===== src/rtl/morse_seq_detect_if.sv =====
// Bus bundle for morse_seq_detect: keyed input line plus letter/sequence outputs.
interface morse_seq_detect_if #(
    parameter int MATCH_W = 8
);
    logic               in;
    logic               cb;
    logic               is;
    logic               letter_valid;
    logic [6:0]         letter_code;
    logic               letter_err;
    logic [MATCH_W-1:0] match_count;

    modport master (
        output in,
        input  cb, is, letter_valid, letter_code, letter_err, match_count
    );

    modport slave (
        input  in,
        output cb, is, letter_valid, letter_code, letter_err, match_count
    );
endinterface


===== src/rtl/morse_seq_detect.sv =====
// Morse letter decoder and sequence detector on a sampled keyed line.
// Define MORSE_OVERLAP_EN to let a finished match seed the next one.
module morse_seq_detect #(
    parameter int                       DOT_MAX     = 2,
    parameter int                       DASH_MAX    = 6,
    parameter int                       LETTER_GAP  = 4,
    parameter int                       NUM_LETTERS = 3,
    parameter logic [7*NUM_LETTERS-1:0] PATTERN     = 21'hC1BB0,
    parameter int                       MATCH_W     = 8
) (
    input  logic                clk,
    input  logic                rst,
    morse_seq_detect_if.slave   bus
);
    localparam int MW = $clog2(DASH_MAX + 2);
    localparam int GW = $clog2(LETTER_GAP + 1);
    localparam int IW = (NUM_LETTERS > 1) ? $clog2(NUM_LETTERS) : 1;

    localparam logic [MW-1:0] MARK_SAT = MW'(DASH_MAX + 1);
    localparam logic [MW-1:0] DOT_LIM  = MW'(DOT_MAX);
    localparam logic [MW-1:0] DASH_LIM = MW'(DASH_MAX);
    localparam logic [GW-1:0] GAP_SAT  = GW'(LETTER_GAP);
    localparam logic [IW-1:0] LAST_IDX = IW'(NUM_LETTERS - 1);

`ifdef MORSE_OVERLAP_EN
    localparam logic [IW-1:0] RELOAD_IDX =
        (PATTERN[6:0] == PATTERN[7*(NUM_LETTERS-1) +: 7]) ? IW'(1) : IW'(0);
`else
    localparam logic [IW-1:0] RELOAD_IDX = IW'(0);
`endif

    logic [6:0]         pat_s [NUM_LETTERS];

    logic [MW-1:0]      mark_r, mark_nx_s;
    logic [GW-1:0]      gap_r, gap_nx_s;
    logic [3:0]         sym_r, sym_nx_s;
    logic [2:0]         len_r, len_nx_s;
    logic               bad_r, bad_nx_s;
    logic [IW-1:0]      idx_r, idx_nx_s;
    logic               done_s, valid_s, err_s, hit_s;
    logic [6:0]         code_s;

    logic               cb_r, is_r, letter_valid_r, letter_err_r;
    logic [6:0]         letter_code_r;
    logic [MATCH_W-1:0] match_count_r;

    for (genvar g = 0; g < NUM_LETTERS; g++) begin : g_pat
        assign pat_s[g] = PATTERN[7*g +: 7];
    end

    // Run counters, symbol buffer and letter-completion detection.
    always_comb begin
        mark_nx_s = mark_r;
        gap_nx_s  = gap_r;
        sym_nx_s  = sym_r;
        len_nx_s  = len_r;
        bad_nx_s  = bad_r;
        done_s    = 1'b0;
        if (bus.in) begin
            gap_nx_s = {GW{1'b0}};
            if (mark_r != MARK_SAT) begin
                mark_nx_s = mark_r + MW'(1);
            end else begin
                mark_nx_s = mark_r;
            end
        end else begin
            if (mark_r != {MW{1'b0}}) begin
                mark_nx_s = {MW{1'b0}};
                if (mark_r > DASH_LIM) begin
                    bad_nx_s = 1'b1;
                end else if (len_r == 3'd4) begin
                    bad_nx_s = 1'b1;
                end else begin
                    sym_nx_s[len_r[1:0]] = (mark_r > DOT_LIM);
                    len_nx_s             = len_r + 3'd1;
                end
            end else begin
                mark_nx_s = mark_r;
            end
            // Saturated gap means idle: nothing further happens on low input.
            if (gap_r != GAP_SAT) begin
                gap_nx_s = gap_r + GW'(1);
                done_s   = (gap_nx_s == GAP_SAT) && ((len_nx_s != 3'd0) || bad_nx_s);
            end else begin
                gap_nx_s = gap_r;
            end
        end
    end

    // Progress through the target sequence on each completed letter.
    always_comb begin
        code_s   = {len_nx_s, sym_nx_s};
        idx_nx_s = idx_r;
        valid_s  = 1'b0;
        err_s    = 1'b0;
        hit_s    = 1'b0;
        if (done_s) begin
            if (bad_nx_s) begin
                err_s    = 1'b1;
                idx_nx_s = {IW{1'b0}};
            end else begin
                valid_s = 1'b1;
                if (code_s == pat_s[idx_r]) begin
                    if (idx_r == LAST_IDX) begin
                        hit_s    = 1'b1;
                        idx_nx_s = RELOAD_IDX;
                    end else begin
                        idx_nx_s = idx_r + IW'(1);
                    end
                end else if (code_s == pat_s[0]) begin
                    idx_nx_s = IW'(1);
                end else begin
                    idx_nx_s = {IW{1'b0}};
                end
            end
        end else begin
            idx_nx_s = idx_r;
        end
    end

    // State and output registers; gap starts saturated so idle input is silent.
    always_ff @(posedge clk or negedge rst) begin
        if (!rst) begin
            mark_r         <= {MW{1'b0}};
            gap_r          <= GAP_SAT;
            sym_r          <= 4'd0;
            len_r          <= 3'd0;
            bad_r          <= 1'b0;
            idx_r          <= {IW{1'b0}};
            cb_r           <= 1'b0;
            is_r           <= 1'b0;
            letter_valid_r <= 1'b0;
            letter_err_r   <= 1'b0;
            letter_code_r  <= 7'd0;
            match_count_r  <= {MATCH_W{1'b0}};
        end else begin
            mark_r <= mark_nx_s;
            gap_r  <= gap_nx_s;
            if (done_s) begin
                sym_r <= 4'd0;
                len_r <= 3'd0;
                bad_r <= 1'b0;
            end else begin
                sym_r <= sym_nx_s;
                len_r <= len_nx_s;
                bad_r <= bad_nx_s;
            end
            idx_r          <= idx_nx_s;
            cb_r           <= (idx_nx_s != {IW{1'b0}});
            is_r           <= hit_s;
            letter_valid_r <= valid_s;
            letter_err_r   <= err_s;
            if (valid_s) begin
                letter_code_r <= code_s;
            end else begin
                letter_code_r <= letter_code_r;
            end
            if (hit_s) begin
                match_count_r <= match_count_r + MATCH_W'(1);
            end else begin
                match_count_r <= match_count_r;
            end
        end
    end

    assign bus.cb           = cb_r;
    assign bus.is           = is_r;
    assign bus.letter_valid = letter_valid_r;
    assign bus.letter_err   = letter_err_r;
    assign bus.letter_code  = letter_code_r;
    assign bus.match_count  = match_count_r;
endmodule


===== src/flat_wrapper.sv =====
// flat-port wrapper written by rule: the top's interface ports become plain ports
module morse_seq_detect_flat 
#(
    parameter int                       DOT_MAX     = 2,
    parameter int                       DASH_MAX    = 6,
    parameter int                       LETTER_GAP  = 4,
    parameter int                       NUM_LETTERS = 3,
    parameter logic [7*NUM_LETTERS-1:0] PATTERN     = 21'hC1BB0,
    parameter int                       MATCH_W     = 8
)
  (clk, rst, bus_in, bus_cb, bus_is, bus_letter_valid, bus_letter_code, bus_letter_err, bus_match_count);
  morse_seq_detect_if #(.MATCH_W(MATCH_W)) bus_i ();
  input  logic clk;
  input  logic rst;
  input wire logic [$bits(bus_i.in)-1:0] bus_in;
  output wire logic [$bits(bus_i.cb)-1:0] bus_cb;
  output wire logic [$bits(bus_i.is)-1:0] bus_is;
  output wire logic [$bits(bus_i.letter_valid)-1:0] bus_letter_valid;
  output wire logic [$bits(bus_i.letter_code)-1:0] bus_letter_code;
  output wire logic [$bits(bus_i.letter_err)-1:0] bus_letter_err;
  output wire logic [$bits(bus_i.match_count)-1:0] bus_match_count;
  assign bus_i.in = bus_in;
  assign bus_cb = bus_i.cb;
  assign bus_is = bus_i.is;
  assign bus_letter_valid = bus_i.letter_valid;
  assign bus_letter_code = bus_i.letter_code;
  assign bus_letter_err = bus_i.letter_err;
  assign bus_match_count = bus_i.match_count;
  morse_seq_detect #(.DOT_MAX(DOT_MAX), .DASH_MAX(DASH_MAX), .LETTER_GAP(LETTER_GAP), .NUM_LETTERS(NUM_LETTERS), .PATTERN(PATTERN), .MATCH_W(MATCH_W)) u_core (.clk(clk), .rst(rst), .bus(bus_i));
endmodule

===== config.mk =====
export PLATFORM = ihp-sg13g2
export DESIGN_NAME = morse_seq_detect_flat
export DESIGN_NICKNAME = d
export VERILOG_FILES = /design/src/rtl/morse_seq_detect_if.sv /design/src/rtl/morse_seq_detect.sv /design/src/flat_wrapper.sv
export SDC_FILE = /design/constraint.sdc
export NUM_CORES = 1
export LEC_CHECK = 0
export BUFFER_PORTS_ARGS = -buffer_cell sg13g2_buf_2
export CAP_MARGIN = 20
export CORE_AREA = 18 18 127 130
export CTS_BUF_LIST = sg13g2_buf_16
export DETAILED_ROUTE_END_ITERATION = 8
export DIE_AREA = 0 0 145 148
export PLACE_DENSITY = 0.48
export SYNTH_ARGS = -nofsm -noshare
export SYNTH_HDL_FRONTEND = slang
export SYNTH_SLANG_ARGS = --single-unit

===== constraint.sdc =====
create_clock -name clk -period 4.3 [get_ports clk]
set_clock_uncertainty 0.15 [all_clocks]
set_input_delay 0 -clock clk [delete_from_list [all_inputs] [get_ports clk]]
set_output_delay 0 -clock clk [all_outputs]
set_load 0.03 [all_outputs]

* Yosys cells after proc, flatten, opt, wreduce, memory -nomap -nowiden
Index checks and enable logic that the tools add are counted.
** Storage, ports and cells
- Output and inout bits :: 19
- Word-level logic and storage cells :: 83
- Register bits :: 35
- Bits of input ports :: 3
** Operators by class
- Magnitude comparators :: 5
- Multiplexer cells :: 43
- Add/subtract/negate cells :: 5
- Reduce and logical (&&, ||, !) cells :: 9
- Bitwise gates (word level) :: 1
- Eq/ne operators :: 8
** Operator list (number)
- 3-bit two-way mux :: 11
- 4-bit two-way mux :: 5
- 1-bit two-way mux :: 18
- 7-bit binary-select mux with 2-bit select :: 1
- 7-bit two-way mux :: 2
- 3-bit by 1-bit adder with 3-bit output (second input constant) :: 3
- 8-bit by 1-bit adder with 8-bit output (second input constant) :: 1
- 2-bit two-way mux :: 4
- 7-bit by 6-bit equality test with 1-bit output (second input constant) :: 1
- 7-bit equality test :: 1
- 3-bit equality test (second input constant) :: 2
- 3-bit inequality test (second input constant) :: 2
- 2-bit nonzero test :: 3
- 3-bit nonzero test :: 2
- 4-bit bitwise mux :: 1
- 3-bit greater-or-equal comparator (second input constant) :: 1
- 3-bit by 2-bit > comparator with 1-bit output (second input constant) :: 1
- 3-bit > comparator (second input constant) :: 1
- 2-bit by 3-bit < comparator with 1-bit output (second input constant) :: 1
- 2-bit inverter with 3-bit output :: 1
- 2-bit by 1-bit adder with 2-bit output (second input constant) :: 1
- 1-bit demux with 2-bit select :: 1
- 2-bit equality test (second input constant) :: 1
- 2-bit by 1-bit greater-or-equal comparator with 1-bit output (second input constant) :: 1
- 4 further kinds :: 5

* Longest topological paths before layout
Gate-level depths: netlist (run 1).
- Word-level depth :: 15
- Depth in mapped cells :: 8

* Least setup slack after synthesis (run 1)
OpenSTA, ideal clock, no wires.
- Path type :: register -> register
- Start point :: register u_core.len_r[1]
- End point :: register u_core.match_count_r[7] (netlist: u_core.bus.match_count[7])
- Arrival :: 1.436 ns
- Slack :: 2.589 ns
- Setup time :: 0.126 ns
- Clock period less this slack :: 1.711 ns
- Path buffers :: 1
- Cell stages (with the launch flop) :: 9
- Required time :: 4.024 ns
- Path through :: dfrbpq_1 -> buf_8 -> nand2b_2 -> nor4_1 -> nor4_2 -> or4_2 -> a221oi_1 -> nand4_1 -> xnor2_1
** On the way
- Longest elaborated chain between the ends :: 13
** Ends and longest elaborated chain
- start: declaration :: line morse_seq_detect.sv:37 : logic [2:0] len_r, len_nx_s;
- start signal: assignment :: line morse_seq_detect.sv:145 : len_r <= len_nx_s;
- 2-bit by 3-bit < comparator with 1-bit output / 2-bit by 1-bit greater-or-equal comparator with 1-bit output (equally long branches) :: line morse_seq_detect.sv:74 : sym_nx_s[len_r[1:0]] = (mark_r > DOT_LIM);
- 1-bit logical AND (implied by the code) :: line morse_seq_detect.sv:74
- 1-bit two-way mux (implied by the code) :: line morse_seq_detect.sv:74
- 1-bit demux with 2-bit select :: line morse_seq_detect.sv:74
- 4-bit bitwise mux :: line morse_seq_detect.sv:74
- 4-bit two-way mux :: line morse_seq_detect.sv:71 : end else if (len_r == 3'd4) begin
- 4-bit two-way mux :: line morse_seq_detect.sv:69 : if (mark_r > DASH_LIM) begin
- 4-bit two-way mux :: line morse_seq_detect.sv:67 : if (mark_r != {MW{1'b0}}) begin
- 4-bit two-way mux :: line morse_seq_detect.sv:59 : if (bus.in) begin
- 7-bit equality test :: line morse_seq_detect.sv:103 : if (code_s == pat_s[idx_r]) begin
- 1-bit two-way mux :: line morse_seq_detect.sv:103
- 1-bit two-way mux :: line morse_seq_detect.sv:98 : if (bad_nx_s) begin
- 1-bit two-way mux (*) :: line morse_seq_detect.sv:97 : if (done_s) begin
- end signal: assignment :: line morse_seq_detect.sv:135 : match_count_r <= {MATCH_W{1'b0}};
- end signal: assignment :: line morse_seq_detect.sv:159 : match_count_r <= match_count_r + MATCH_W'(1);
- end signal: assignment :: line morse_seq_detect.sv:161 : match_count_r <= match_count_r;
- end: declaration :: line morse_seq_detect.sv:45 : logic [MATCH_W-1:0] match_count_r;
Every way passes the cells marked *; elsewhere a longest branch is shown, timed or not. The select of a mux whose other input is x is not followed.
A chain may end at the register's enable or synchronous reset.

* Worst setup path in the final report (run 1)
- Start point :: input port bus_in
- End point :: register u_core.match_count_r[7] (netlist: u_core.bus.match_count[7])
** On the way
- Longest elaborated chain between the ends :: 5
** Ends and longest elaborated chain
- start: declaration :: line flat_wrapper.sv:15 : input wire logic [$bits(bus_i.in)-1:0] bus_in;
- 4-bit two-way mux / 3-bit two-way mux (equally long branches) :: line morse_seq_detect.sv:59
- 7-bit equality test :: line morse_seq_detect.sv:103
- 1-bit two-way mux :: line morse_seq_detect.sv:103
- 1-bit two-way mux :: line morse_seq_detect.sv:98
- 1-bit two-way mux (*) :: line morse_seq_detect.sv:97
Every way passes the cells marked *; elsewhere a longest branch is shown, timed or not.

==> metrics.cfg, run 1 <==
[outcome]
status=finished, final reports clean

[setup_path]
crit_fanout=8
cp-startpoint=bus_in
r2r-start=u_core.len_r[0]$_DFF_PN0_
rrSetupSlack_ns=2.11
worst_path_max_delay_cell=a221oi_1
cp-start-kind=primary input
slowest_delay_ns=0.39
endpoint_kind=register
cp_cell_sequence=dlygate4sd3_1 -> buf_2 -> buf_1 -> nor4_2 -> nor2_1 -> nor4_2 -> nand4_1 -> a221oi_1 -> nand4_1 -> xnor2_1
cp.arrival_ns=2.15
crit_required_ns=4.19
worst-setup-path-type=primary input to register

[route]
num_vias=1450
drtIter0Drc=65
wl_metal3_um=2413
ant_nets=0
wirelength_um=5831
vias_per_cell=5.992
route.layer.metal2.wl_um=3410
dr.pass1.iters=4
wl_per_cell_um=24.10
drc_errors=0
route.metal4.wl_um=6

[pwr]
p_sw_w=0.0002928
finalPower_w=0.001236
p_int_w=0.0009422
p_clk_share_pct=34.3
swShare_pct=23.70
ir_drop_v=0.002025
p_leak_nw=506.9
power_frac_seq_pct=45.6
p_comb_share_pct=20.0
powerDensity_nw_per_um2=299.5

[placed_design]
dp_hpwl_um=4475
numPortBuffers=21
gp_congestion=0.4519

[finish]
finalNetCount=242
num_antenna_cells=0
drive_gt1_share_pct=17.36
multi_input_area_um2=1579
layout_commonest_cell=dfrbpq_1
layout_common_cells=dfrbpq_1, buf_2, buf_1
seq_area_um2=1715
num-fill-cells=779
fin_util_pct=34.70
syn_to_final_growth_pct=19.43

[die]
rows=29
io_pins=22
start_util_pct=29.05
dieArea_um2=21460
die_h_um=148
fp.dieW_um=145
coreArea_um2=11890
tap_cells=0

[clocking]
clkTransAtPathRegs_ns=0.02
cts_tree=done
cts_buffers=9
htree_levels=3
post-cts-setup-buffers=0
clock-root-buffer=buf_16
clk_latency_ns=0.16
cts_buffer_depth=2
ctsResizeCount=0
cts_sinks=35

[grt]
grt_pass1_vias=1543
grt_max_degree=9
grt_overflow=0
grt_pass1_wl_um=9619
antenna_found_initial=0
grtUsageTotal_pct=4.062

[timing]
final_hold_viol_count=0
final.period_utilization_pct=52.61
slew_headroom_pct=83.65
worst_pin_slew_ns=0.4099
rsz0062_at_grt=no
hold_ws_ns=0.1266
slew_violations=0
tns_ns=0
drv_fanout=0
min_period_ns=2.262
setup_viol=0
max_clock_freq_mhz=442.1

[logic_synthesis]
syn_area_um2=3455
syn_avg_cell_area_um2=17.63
syn_nets=199
yosys_warnings=1
yosysSeqAreaShare_pct=49.63
synth_cells=196
netlist-cell-type-count=33
synth-seq-cells=35

[min_path]
hp-start=u_core.bus.match_count[7]$_DFFE_PN0P_
hp-class=register to register

[run]
drv_cap=0

cell usage after synthesis:
cell type  count  area (um2)
nand4_1        4       43.55
buf_4          2       29.03
a21o_1         1       12.70
buf_2          3       27.22
a21oi_1       11       99.79
mux2_1         6       108.9
nor3_1         5       45.36
or2_1          3       27.22
nor2_1        17       123.4
or3_1          5       63.50
inv_1          8       43.55
a221oi_1       3       43.55
nand3_1       13       117.9
mux2_2         1       19.96
nor2b_1        8       72.58
nor4_2         6       130.6
nand2b_2       1       14.52
xnor2_1       12       174.2
nor3_2         2       32.66
nand3b_1       3       38.10
buf_1          2       14.52
nand2b_1       7       63.50
and3_1         7       88.91
dfrbpq_1      35        1715
nand2_1       14       101.6
a22oi_1        1       10.85
o21ai_1        8       72.58
xor2_1         1       14.52
nor4_1         2       21.77
nand2_2        1       10.89
and2_1         1       9.072
or4_2          1       16.33
buf_8          2       47.17
power groups by stage:
stage	clock, W	combinational [W]	sequential (W)
global route	0.000445	0.000275	0.000572
CTS	0.000429	0.000251	0.000566
floorplan	0	0.000176	0.000585
detailed placement	0	0.000248	0.000569
finish	0.000424	0.000247	0.000564
global placement	0	0.000251	0.000568
final timing paths:
path,to,cells past startpoint
hold reg to reg,u_core.bus.match_count[7]$_DFFE_PN0P_,1
min in group asynchronous,u_core.bad_r$_DFF_PN0_,2
hold / removal,u_core.bus.match_count[7]$_DFFE_PN0P_,1
setup reg to reg,u_core.bus.match_count[7]$_DFFE_PN0P_,8
setup / recovery,u_core.bus.match_count[7]$_DFFE_PN0P_,10
max in group asynchronous,u_core.idx_r[0]$_DFF_PN0_,4
repair_timing:
| action | 4_1_cts | 5_1_grt |
|---|---|---|
| endpoints found under the setup margin | 0 | 0 |
| hold buffers | 2 | 0 |
| hold endpoints to repair | 10 | 0 |
state kept, by name, indices dropped and copies added, names as in the netlist, 2 cells and up:
signal,flops
u_core.gap_r,3
u_core.sym_r,4
u_core.len_r,3
u_core.bus.letter_code,7
u_core.bus.match_count,8
u_core.mark_r,3
u_core.idx_r,2
routing by layer:
metal	global-route usage [%]	part of all wire, %
Metal5	0	0
Metal3	5.888	41
Metal4	0	0.10
Metal2	11.09	58
cell families after synthesis:
| kind of cell | after synthesis | share of synthesized area (%) |
|---|---|---|
| simple gates | 100 | 29.57 |
| compound gates | 24 | 6.932 |
| flops | 35 | 49.63 |
| mux | 7 | 3.729 |
| buf+inv | 17 | 4.674 |
| xor+xnor | 13 | 5.462 |
cell type report:
class                   instances  share of cell area, %
clock inverters                 5                 0.6596
clock buffers                   9                  9.894
multi-input cells             144                  38.26
flip-flops and latches         35                  41.56
inverters                       8                  1.055
repair buffers                 41                  8.575
per-stage QoR:
stage / setup slack [ns] / instances / cell area [um2]
floorplan: 2.589 / 196 / 3455
global placement: 2.135 / 226 / 3658
detailed placement: 2.092 / 226 / 3658
CTS: 2.012 / 242 / 4126
global route: 1.828 / 242 / 4126
finish: 2.038 / 242 / 4126
worst max-delay path, delay by kind of cell:
family,cells,cell delay (ns)
simple gates,5,0.99
buf+inv,3,0.64
compound gates,1,0.39
xor+xnor,1,0.12
Note: power is estimated with default switching activity, not from simulation.
==> run 2: changes to the inputs <==
--- a/config.mk
+++ b/config.mk
@@ -5,12 +5,13 @@
 export SDC_FILE = /design/constraint.sdc
 export NUM_CORES = 1
 export LEC_CHECK = 0
+export ABC_AREA = 1
 export BUFFER_PORTS_ARGS = -buffer_cell sg13g2_buf_2
 export CAP_MARGIN = 20
-export CORE_AREA = 18 18 127 130
+export CORE_AREA = 18 18 122 125
 export CTS_BUF_LIST = sg13g2_buf_16
 export DETAILED_ROUTE_END_ITERATION = 8
-export DIE_AREA = 0 0 145 148
+export DIE_AREA = 0 0 140 143
 export PLACE_DENSITY = 0.48
 export SYNTH_ARGS = -nofsm -noshare
 export SYNTH_HDL_FRONTEND = slang
==> constraint.sdc (replaced) <==
create_clock -name clk -period 2.2 [get_ports clk]
set_clock_uncertainty 0.15 [all_clocks]
set_input_delay 0 -clock clk [delete_from_list [all_inputs] [get_ports clk]]
set_output_delay 0 -clock clk [all_outputs]
set_load 0.03 [all_outputs]
==> metrics.cfg, run 2 <==
[outcome]
status=finished, final reports clean

[setup_path]
r2r-end=u_core.bus.match_count[6]$_DFFE_PN0P_
r2r-start=u_core.mark_r[1]$_DFFE_PN0P_
path_buf_inv=6  ; +3
worst_path_max_delay_cell=dlygate4sd3_1
worst-setup-path-type=primary input to register
crit_required_ns=2.07  ; -2.12 ns
crit_family=buffers and inverters
slowest_delay_ns=0.36  ; -0.03 ns
endpoint_kind=register
cp.arrival_ns=1.77  ; -0.38 ns
worstRegToRegCells=14  ; +6
cp-start-kind=primary input
rrSetupSlack_ns=0.32  ; -1.79 ns
cp-startpoint=bus_in
cpMostUsedCell=nand2_1
crit_fanout=8  ; unchanged
cp_cell_sequence=dlygate4sd3_1 -> buf_2 -> inv_1 -> buf_1 -> nand3_1 -> nand2_1 -> nand2_1 -> nor2_1 -> nand2_1 -> nor2_1 -> nand3_1 -> inv_1 -> nand2_2 -> buf_1 -> o21ai_1
cp_num_cells=15  ; +5

[logic_synthesis]
synth.top_cell.area_share_pct=54.53  ; +4.9 points
synth_cells=208  ; +6.1%
synth_common_cells=nand2_1, dfrbpq_1, nor2_1
yosys_most_used_dff=dfrbpq_1
ys_top_cells_by_area=dfrbpq_1, nand2_1, nor2_1
syn_nets=211  ; +6.0%
netlist-cell-type-count=19  ; -42%
syn_area_um2=3144  ; -9.0%
synth-seq-cells=35  ; unchanged
syn_avg_cell_area_um2=15.12  ; -14%
netlist.top_cell.by_area=dfrbpq_1
yosysSeqAreaShare_pct=54.53  ; +4.9 points
synth.most_common_cell=nand2_1
yosys_warnings=1  ; unchanged

[clocking]
clock-root-buffer=buf_16
clkTransAtPathRegs_ns=0.02  ; about the same
cts_buffer_depth=2  ; unchanged
htree_levels=3  ; unchanged
clk_latency_ns=0.16  ; about the same
post-cts-setup-buffers=0  ; unchanged
ctsResizeCount=0  ; unchanged
cts_buffers=9  ; unchanged
cts_tree=done
cts_sinks=35  ; unchanged

[finish]
syn_to_final_growth_pct=22.74
layout_commonest_cell=nand2_1
num_antenna_cells=0  ; unchanged
finalNetCount=254  ; +5.0%
fin_cells=254  ; +5.0%
drive_gt1_share_pct=13.39  ; -4.0 points
fin_util_pct=35.17  ; +0.47 points
layout_common_cells=nand2_1, nor2_1, dfrbpq_1
largest_register_ffs=8  ; unchanged

[timing]
final_hold_viol_count=0  ; unchanged
worst_pin_slew_ns=0.2308  ; -0.1792 ns
min_period_ns=1.899
setup_viol=0  ; unchanged
tns_ns=0  ; unchanged
drv_fanout=0  ; unchanged
final.period_utilization_pct=86.34
max_clock_freq_mhz=526.5
slew_violations=0  ; unchanged
hold_ws_ns=0.1269  ; +0.0003500 ns
rsz0062_at_grt=no
slew_headroom_pct=90.80  ; +7.1 points

[pwr]
finalPower_w=0.002367  ; +92%
p_leak_nw=461.4  ; -9.0%
swShare_pct=23.58  ; -0.12 points
p_comb_share_pct=18.3  ; -1.7 points
power_frac_seq_pct=47.0  ; +1.4 points
p_sw_w=0.0005581  ; +91%
p_clk_share_pct=34.7  ; +0.4 points
p_int_w=0.001809  ; +92%
powerDensity_nw_per_um2=613.4  ; +100%
ir_drop_v=0.007255  ; +260%

[min_path]
hp-class=register to register
holdPathStages=1  ; unchanged
hold_path_end=u_core.gap_r[0]$_DFFE_PN0P_
hp-start=u_core.gap_r[0]$_DFFE_PN0P_

[grt]
antenna_found_initial=0  ; unchanged
grt_pass1_wl_um=8755  ; -9.0%
grt_overflow=0  ; unchanged
grt_max_degree=9  ; unchanged
grt_pass1_vias=1494  ; -3.2%
grtUsageTotal_pct=4.010  ; -0.052 points

[die]
fp.dieW_um=140  ; -3.4%
tap_cells=0  ; unchanged
start_util_pct=28.65  ; -0.40 points
die_h_um=143  ; -3.4%
dieArea_um2=20020  ; -6.7%
rows=28  ; -3.4%
io_pins=22  ; unchanged
coreArea_um2=10970  ; -7.7%

[route]
drc_errors=0  ; unchanged
wl_metal3_um=2418  ; +0.21%
num_vias=1431  ; -1.3%
dr.pass1.iters=4  ; unchanged
route.layer.metal2.wl_um=2829  ; -17%
wirelength_um=5285  ; -9.4%
wl_per_cell_um=20.81  ; -14%
ant_nets=0  ; unchanged
vias_per_cell=5.634  ; -6.0%
drtIter0Drc=102  ; +57%
route.metal4.wl_um=38  ; +530%

[placed_design]
gp_congestion=0.4727  ; +4.6%
numPortBuffers=21  ; unchanged
dp_hpwl_um=4156  ; -7.1%
dp_cells=238  ; +5.3%

[run]
drv_cap=0  ; unchanged

-- run 2: cell types whose count changed after synthesis, sizes merged, moves of 6 or more --
cell    delta
nor4       -8
nor2      +19
nand2b     -6
and3       -7
inv       +15
nand3      +7
nand2     +28
mux2       -7
-- run 2: final cells by class --
| class | instances | area [um2] |
|---|---|---|
| clock inverters | 5 | 27.22 |
| repair buffers | 36 | 317.5 |
| multi-input cells | 146 | 1266 |
| inverters | 23 | 125.2 |
| flip-flops and latches | 35 | 1715 |
| clock buffers | 9 | 408.2 |
| fillers | 728 | 7114 |
-- run 2: worst max path at each step --
stage	slack [ns]	to
after floorplan	0.56	u_core.bus.match_count[0]$_DFFE_PN0P_
after global placement	0.33	u_core.bus.match_count[0]$_DFFE_PN0P_
after detailed placement	0.31	u_core.bus.match_count[2]$_DFFE_PN0P_
after CTS	0.30	u_core.bus.match_count[1]$_DFFE_PN0P_
after global routing	0.04	u_core.bus.match_count[6]$_DFFE_PN0P_
final	0.30	u_core.bus.match_count[6]$_DFFE_PN0P_
-- run 2: power groups by stage --
stage                     clock network (W)  logic (W)  registers, W
after floorplan                           0   0.000243       0.00117
after global placement                    0   0.000439       0.00112
after detailed placement                  0   0.000437       0.00112
after CTS                          0.000835   0.000439       0.00111
after global routing               0.000857   0.000495       0.00113
final                              0.000822   0.000433       0.00111
-- run 2: metrics by stage --
stage / instance area (um2) / worst slack (ns)
2_1_floorplan: 3144 / 0.5635
3_3_place_gp: 3391 / 0.3252
3_5_place_dp: 3391 / 0.3052
4_1_cts: 3859 / 0.2997
5_1_grt: 3859 / 0.04236
6_report: 3859 / 0.3006
-- run 2: cells by family after synthesis --
group | Yosys count | share of synthesized area, %
XOR/XNOR | 11 | 5.078
AO/OA/AOI/OAI | 20 | 5.770
AND/OR/NAND/NOR | 115 | 29.43
flip-flops | 35 | 54.53
buffers and inverters | 27 | 5.193
-- run 2: repair_timing --
action | in CTS | in global routing
hold buffers | 2 | 0
endpoints found under the setup margin | 0 | 0
hold endpoints to repair | 4 | 0
-- run 2: per-layer routing --
| metal | share of wire [%] | GRT usage (%) | up-vias |
|---|---|---|---|
| Metal5 | 0 | 0 | - |
| Metal3 | 46 | 6.559 | 10 |
| Metal4 | 0.72 | 0 | 0 |
| Metal1 | - | - | 781 |
| Metal2 | 54 | 9.928 | 640 |
